**src/rtl/bcd_conv_arbiter.sv**
```systemverilog
// Round-robin arbiter sharing one 14-bit binary-to-4-digit-BCD converter among NREQ requesters.
// Define BCD_ARB_SAT_EN to clamp operands above 9999 to 9999 before conversion.
module bcd_conv_arbiter #(
  parameter int NREQ = 4,
  parameter int IDW  = 2
) (
  input  logic                 clk,
  input  logic                 rst_n,
  input  logic [NREQ-1:0]      req_valid,
  input  logic [14*NREQ-1:0]   req_bin,
  output logic [NREQ-1:0]      req_ready,
  output logic                 rsp_valid,
  input  logic                 rsp_ready,
  output logic [IDW-1:0]       rsp_id,
  output logic [15:0]          rsp_bcd,
  output logic                 rsp_ovf,
  output logic                 busy
);

  typedef enum logic [1:0] {IDLE, CONV, RESP} state_t;

  state_t         state, state_nxt;
  logic [IDW-1:0] prio_ptr;
  logic [IDW-1:0] grant_id;
  logic           grant_hit;
  logic           accept;
  logic [13:0]    grant_bin;
  logic [13:0]    op_bin;
  logic [IDW-1:0] op_id;
  logic           op_ovf;
  logic [13:0]    conv_in;
  logic [15:0]    conv_bcd;

  function automatic logic [IDW-1:0] rr_index(input logic [IDW-1:0] base, input int offset);
    int sum;
    sum = int'(base) + offset;
    if (sum >= NREQ) sum = sum - NREQ;
    return sum[IDW-1:0];
  endfunction

  // Double dabble; digits above thousands shift out, which yields BCD of (bin mod 10000).
  function automatic logic [15:0] bin_to_bcd(input logic [13:0] bin);
    logic [29:0] sh;
    sh = {16'h0000, bin};
    for (int b = 0; b < 14; b++) begin
      for (int d = 0; d < 4; d++) begin
        if (sh[14+4*d +: 4] >= 4'd5) sh[14+4*d +: 4] = sh[14+4*d +: 4] + 4'd3;
      end
      sh = sh << 1;
    end
    return sh[29:14];
  endfunction

  // Scan from the highest offset down so the closest eligible requester to prio_ptr wins.
  always_comb begin
    grant_hit = 1'b0;
    grant_id  = '0;
    for (int i = NREQ - 1; i >= 0; i--) begin
      if (req_valid[rr_index(prio_ptr, i)]) begin
        grant_hit = 1'b1;
        grant_id  = rr_index(prio_ptr, i);
      end
    end
  end

  always_comb begin
    grant_bin = '0;
    for (int i = 0; i < NREQ; i++) begin
      if (grant_id == IDW'(i)) grant_bin = req_bin[14*i +: 14];
    end
  end

  assign accept = (state == IDLE) && grant_hit && rst_n;

  assign op_ovf = (op_bin > 14'd9999);
`ifdef BCD_ARB_SAT_EN
  assign conv_in = op_ovf ? 14'd9999 : op_bin;
`else
  assign conv_in = op_bin;
`endif
  assign conv_bcd = bin_to_bcd(conv_in);

  always_ff @(posedge clk or negedge rst_n) begin
    if (!rst_n) state <= IDLE;
    else        state <= state_nxt;
  end

  always_comb begin
    state_nxt = state;
    case (state)
      IDLE:    if (grant_hit) state_nxt = CONV;
      CONV:    state_nxt = RESP;
      RESP:    if (rsp_ready) state_nxt = IDLE;
      default: state_nxt = IDLE;
    endcase
  end

  // req_ready is also gated by rst_n so it reads zero for the whole reset interval.
  always_comb begin
    req_ready = '0;
    if (accept) req_ready[grant_id] = 1'b1;
    rsp_valid = (state == RESP);
    busy      = (state != IDLE);
  end

  always_ff @(posedge clk or negedge rst_n) begin
    if (!rst_n) begin
      prio_ptr <= '0;
      op_bin   <= '0;
      op_id    <= '0;
      rsp_bcd  <= 16'h0000;
      rsp_id   <= '0;
      rsp_ovf  <= 1'b0;
    end else begin
      if (accept) begin
        op_bin   <= grant_bin;
        op_id    <= grant_id;
        prio_ptr <= (grant_id == IDW'(NREQ - 1)) ? '0 : grant_id + IDW'(1);
      end
      if (state == CONV) begin
        rsp_bcd <= conv_bcd;
        rsp_id  <= op_id;
        rsp_ovf <= op_ovf;
      end
    end
  end

endmodule

```
**config.mk**
```make
export PLATFORM = ihp-sg13g2
export DESIGN_NAME = bcd_conv_arbiter
export DESIGN_NICKNAME = d
export VERILOG_FILES = /design/src/rtl/bcd_conv_arbiter.sv
export SDC_FILE = /design/constraint.sdc
export NUM_CORES = 1
export LEC_CHECK = 0
export CORE_MARGIN = 25
export CORE_UTILIZATION = 30
export DETAILED_ROUTE_END_ITERATION = 8
export DONT_BUFFER_PORTS = 1
export PLACE_DENSITY = 0.39
export SLEW_MARGIN = 20
export SYNTH_ARGS = -nofsm -noshare
export SYNTH_HDL_FRONTEND = slang
export SYNTH_SLANG_ARGS = --single-unit
```
**constraint.sdc**
```tcl
create_clock -name clk -period 3.4 [get_ports clk]
set_input_delay 0.17 -clock clk [delete_from_list [all_inputs] [get_ports clk]]
set_output_delay 0.17 -clock clk [all_outputs]
set_load 0.01 [all_outputs]
```
# Word level (Yosys, flattened, before mapping)
# Index checks and enable logic that the tools add are counted.
dict set report op_classes {
  mux 77
  eq_ne 7
  order_cmp 57
  addsub 54
  n_reduce_logical 7
}
# op n
set op_table {}
lappend op_table {{$ge 4x3->1 const B} 42}
lappend op_table {{$mux 4} 34}
lappend op_table {{$add 4x2->4 const B} 33}
lappend op_table {{$mux 14} 4}
lappend op_table {{$mux 3} 13}
lappend op_table {{$add 3x2->3 const B} 9}
lappend op_table {{$mux 2} 11}
lappend op_table {{$lt 2x3->1 const B} 5}
lappend op_table {{$gt 14x14->1 const B} 1}
lappend op_table {{$add 1x2->3 const AB} 3}
lappend op_table {{$ge 1x3->1 const AB} 3}
lappend op_table {{$ge 3x3->1 const B} 3}
lappend op_table {{$mux 1} 9}
lappend op_table {{$bmux 1 s2} 4}
lappend op_table {{$sub 2x1->2 const B} 4}
lappend op_table {{$add 2x2->3 const B} 2}
lappend op_table {{$eq 2x2->1 const B} 3}
lappend op_table {{$pmux 2 s3} 1}
lappend op_table {{$eq 2x1->1 const B} 2}
lappend op_table {{$logic_not 2->1} 2}
lappend op_table {{$add 1x2->3 const B} 1}
lappend op_table {{$add 2x1->3 const B} 1}
lappend op_table {{$ge 1x3->1 const B} 1}
lappend op_table {{$ge 2x3->1 const B} 1}
lappend op_table {{other kinds (8)} 10}
dict set report word_totals {
  register_bits 39
  output_inout_bits 25
  in_bits 63
  word_cells 209
}

# Depth between registers and ports, before layout
dict set report logic_depth {
  depth_word 26
  depth_mapped 23
  mapped_depth_nobuf 15
}

# Worst setup path after synthesis
# No wires, ideal clock.
dict set report synth_path {
  path_type {reg-to-reg}
  start {reg op_bin[10] (netlist: conv_in[10])}
  end {reg rsp_bcd[5]}
  t_arrival_ns 2.508
  period_less_slack_ns 2.639
  slack_ns 0.761
  setup_ns 0.132
  path_buffers 7
  t_required_ns 3.268
  stages_incl_launch_ff 23
  path_cell_list {dfrbpq_1 buf_16 or2_2 buf_8 nor2_2 a221oi_1 nand2b_1 buf_4 a221oi_1 buf_2 a221oi_1 nand4_1 and2_1 buf_2 buf_4 a21o_1 a221oi_1 buf_2 nand2_1 nand4_1 nand4_1 mux2_1 nand4_1}
}
dict set report synth_via {
  elab_chain_len 20
  word_cells_on_any_way 54
  cone_classes {add/sub: 18; order compare: 18; mux: 18}
}
# item line
set synth_lines {}
lappend synth_lines {{start, declared} 28} ;# logic [13:0] op_bin;
lappend synth_lines {{start signal, assigned} 116} ;# op_bin <= grant_bin;
lappend synth_lines {{$add 4x2->4 or $ge 4x3->1 (tied branches)} 47} ;# if (sh[14+4*d +: 4] >= 4'd5) sh[14+4*d +: 4] = sh[14+4*d +: 4] + 4'd3;
lappend synth_lines {{$mux 4 (*)} 47}
lappend synth_lines {{$add 4x2->4 or $ge 4x3->1 (tied branches)} 47}
lappend synth_lines {{$mux 4} 47}
lappend synth_lines {{$add 4x2->4 or $ge 4x3->1 (tied branches)} 47}
lappend synth_lines {{$mux 4} 47}
lappend synth_lines {{$ge 4x3->1 or $add 4x2->4 (tied branches)} 47}
lappend synth_lines {{$mux 4} 47}
lappend synth_lines {{[... 4 more ...]} --}
lappend synth_lines {{$ge 4x3->1 or $add 4x2->4 (tied branches)} 47}
lappend synth_lines {{$mux 4} 47}
lappend synth_lines {{$add 4x2->4 or $ge 4x3->1 (tied branches)} 47}
lappend synth_lines {{$mux 4} 47}
lappend synth_lines {{$add 4x2->4 or $ge 4x3->1 (tied branches)} 47}
lappend synth_lines {{$mux 4} 47}
lappend synth_lines {{$add 4x2->4 or $ge 4x3->1 (tied branches)} 47}
lappend synth_lines {{$mux 4 (*)} 47}
lappend synth_lines {{end signal, assigned} 121} ;# rsp_bcd <= conv_bcd;
lappend synth_lines {{end, declared} 15} ;# output logic [15:0] rsp_bcd,
# Every way passes the cells marked *; elsewhere a longest branch is shown, timed or not.
# A chain may end at the register's enable or synchronous reset.

# Worst setup path after layout
# Ends and elaborated chain as after synthesis.

==> impl_results.md <==
- CTS root buf: buf_8
- WP buf/inv: 6
- Syn. warnings: 1
- Highest-delay cell along the critical path: a221oi_1
- # H-tree levels: 3
- CP max stage delay: between 0.3 and 0.4 ns
- Post-synthesis sequential area ratio: 0.192
- Final WS setup: around 0.24 ns
- Status: completed
- CP Launch Type: flip-flop
- GRT overflow: 0
- Synth Flop Type: dfrbpq_1
- #FFs+latches synth: 39
- Slew @ Worst Pin: 0.556 ns
- Critical path type: flip-flop to flip-flop
- Number of I/O port buffers: 0
- Flop2flop setup slack: around 0.24 ns
- Max-Slew Margin vs Limit: 0.778
- N_taps: 0
- Total track usage: 0.0613
- Crit. End Element: flip-flop
- Synth top area cells: dfrbpq_1 19%, o21ai_1 6.7%, mux4_1 6.5%
- RSZ-0062 raised after global routing: yes
- Total wire length: roughly 25 mm
- Mapped cell area: a little under 10,000 sq um
- FMAX: 0.316 GHz
- Reg2Reg Capture Point: rsp_bcd[5]$_DFFE_PN0P_
- Final Hold Fails: 0
- Yosys top cell area share: 0.192
- Syn avg cell area: approximately 13 sq um
- Post-DP HPWL: 20.7 mm
- TritonCTS clock tree: done
- Top Layer Used: Metal4
- Number of diodes: 0
- Clk_skew: approximately 0.0038 ns
- Die Y: between 200 and 250 microns
- Unique masters post-synth: 39
- Fin crit share: 0.931
- CP delay by family, top: simple AND/OR/NAND/NOR gates
- Starting Density: 0.308
- Avg WL per Cell: approximately 30 microns
- Syn_nets: between 800 and 900
- Antenna viol nets, final: 0
- Vias per cell: ~7.0
- TritonRoute pass-1 iters: 5
- Die area: 53,800 sq um
- Commonest cells after routing, fill and taps aside: 113 x buf_1, 81 x nand2_1, 73 x o21ai_1
- Largest net degree at the start of global routing: a little over 40
- Metal2 wire length: 12.1 mm
- Syn Inst Count: between 700 and 800
- Clk sink count: 39
- Cell depth of the worst flop-to-flop path: 21
- Final Critical Period: approximately 3.2 ns
- Clk slew on worst S/H paths: 0.03 ns
- Fraction of layout cells with a size suffix above 1: 0.0688
- I/O pin count: 88
- Final Core Density: 0.315
- Final setup viols: 0
- Final GP Congestion: around 0.62
- Reg2reg start: conv_in[10]$_DFFE_PN0P_
- Max-cap violations: 0
- Residual DRC: 0
- Detailed Route Iter0 Violations: roughly 370
- Chip width: approximately 230 microns
- Nets: 893
- Pins over their fanout limit: 0
- Critical path required time: 3.44 ns
- Crit Path Max Fanout: 8
- Setup TNS: 0 ns
- Initial antenna violation count: 0
- CP Data Arrival Time: 3.21 ns
- Cell Chain, Critical Path: buf_8 > buf_2 > or2_2 > nor2_2 > a221oi_1 > nand2b_1 > buf_1 > a221oi_1 > a221oi_1 > nand4_1 > and2_1 > buf_1 > buf_2 > mux2_1 > a221oi_1 > o21ai_1 > buf_1 > nand4_1 > nand4_1 > mux2_1 > nand4_1
- Area Growth Syn to Fin: 2.28%
- Clock buffer count from CTS: 9
- Routed vias: between 5,000 and 6,000
- Routed wl Metal4: around 940 microns
- Worst-Skew Late Latency: 0.18 ns
- Final Slew Violations: 0
- Row cnt: between 40 and 50
- Area leader, netlist: dfrbpq_1
- Placement Setup Slack: -0.0350 ns
- Vias in the first global route: 5,911
- DR WL Metal3: ~12 mm
- Core Area: 32,200 sq um
- First-pass GRT wire length: approximately 40 mm
- Min-delay worst type: input pin to async pin
- Maximum clock path buffer count: 2
- Most common cell after layout, fill and taps aside: buf_1
routing by layer:
metal   global-route usage  vias to the layer above
Metal5                   0                        -
Metal3               0.102                      160
Metal2               0.146                     2708
Metal4             0.00144                        0
Metal1                   -                     2959
synth_stat cells, types with 15 or more instances:
| library cell | n |
|---|---|
| nor4_1 | 15 |
| nand4_1 | 18 |
| o21ai_1 | 73 |
| nand2_1 | 82 |
| nor3_1 | 25 |
| nand2b_1 | 21 |
| a221oi_1 | 32 |
| buf_2 | 26 |
| a21oi_1 | 63 |
| inv_1 | 23 |
| a21o_1 | 29 |
| nand3_1 | 30 |
| nor2b_1 | 15 |
| mux4_1 | 17 |
| nor2_1 | 68 |
| mux2_1 | 29 |
| buf_1 | 32 |
| dfrbpq_1 | 39 |
| a22oi_1 | 20 |
| and2_1 | 19 |
flip-flops by register name, summed over array words and instances (netlist names):
signal    cells
prio_ptr      2
state         2
op_id         2
rsp_bcd      16
rsp_ovf       1
conv_in      14
rsp_id        2
how the worst max path moves through the flow:
stage                            startpoint                 endpoint  slack (ns)  cells past startpoint
floorplan           conv_in[10]$_DFFE_PN0P_   rsp_bcd[5]$_DFFE_PN0P_        0.76                     22
global placement    conv_in[10]$_DFFE_PN0P_   rsp_bcd[9]$_DFFE_PN0P_       -0.08                     18
detailed placement  conv_in[10]$_DFFE_PN0P_   rsp_bcd[9]$_DFFE_PN0P_       -0.04                     18
CTS                 conv_in[10]$_DFFE_PN0P_   rsp_bcd[9]$_DFFE_PN0P_        0.08                     18
global route         conv_in[9]$_DFFE_PN0P_  rsp_bcd[11]$_DFFE_PN0P_       -0.01                     16
finish              conv_in[10]$_DFFE_PN0P_   rsp_bcd[5]$_DFFE_PN0P_        0.24                     21
logic make-up after synthesis:
family	count (synthesis)	share of synthesized area
xor+xnor	9	0.0131
compound gates	220	0.234
buf+inv	108	0.119
mux	46	0.118
simple gates	354	0.323
flops	39	0.192
metrics by stage:
stage	instance area (sq um)	hold WS [ns]	cells
after floorplan	9940	0.263	776
after global placement	9800	0.273	812
after detailed placement	9800	0.277	812
after CTS	10000	0.0852	823
after global routing	10200	0.0694	829
final	10200	0.0902	829
worst register-to-register path: stages, from the launching register on:
cell and delay [ns]:
dfrbpq_2 0.22, buf_8 0.10, buf_2 0.12, or2_2 0.18, nor2_2 0.05, a221oi_1 0.10
nand2b_1 0.17, buf_1 0.15, a221oi_1 0.32, a221oi_1 0.10, nand4_1 0.07, and2_1 0.13
buf_1 0.15, buf_2 0.14, mux2_1 0.18, a221oi_1 0.14, o21ai_1 0.07, buf_1 0.13
nand4_1 0.07, nand4_1 0.17, mux2_1 0.17, nand4_1 0.10
final cells by class:
type | count | area [sq um]
inverters | 23 | 125
multi-input cells | 629 | 6900
repair buffers | 128 | 1010
fillers | 2204 | 22100
flip-flops and latches | 39 | 1910
clock buffers | 9 | 212
clock inverters | 1 | 5.44
timing repair:
item / in CTS / in global routing
pin swaps: 1 / 10
hold endpoints to repair: 0 / 0
cloned: 0 / 0
gates resized for setup: 0 / 17
setup buffers: 1 / 6
hold buffers: 0 / 0
setup endpoints to repair: 1 / 13
Power is left out: the tool's default activity adds up to more than one toggle a clock period on the data nets, which glitch-free logic cannot reach.
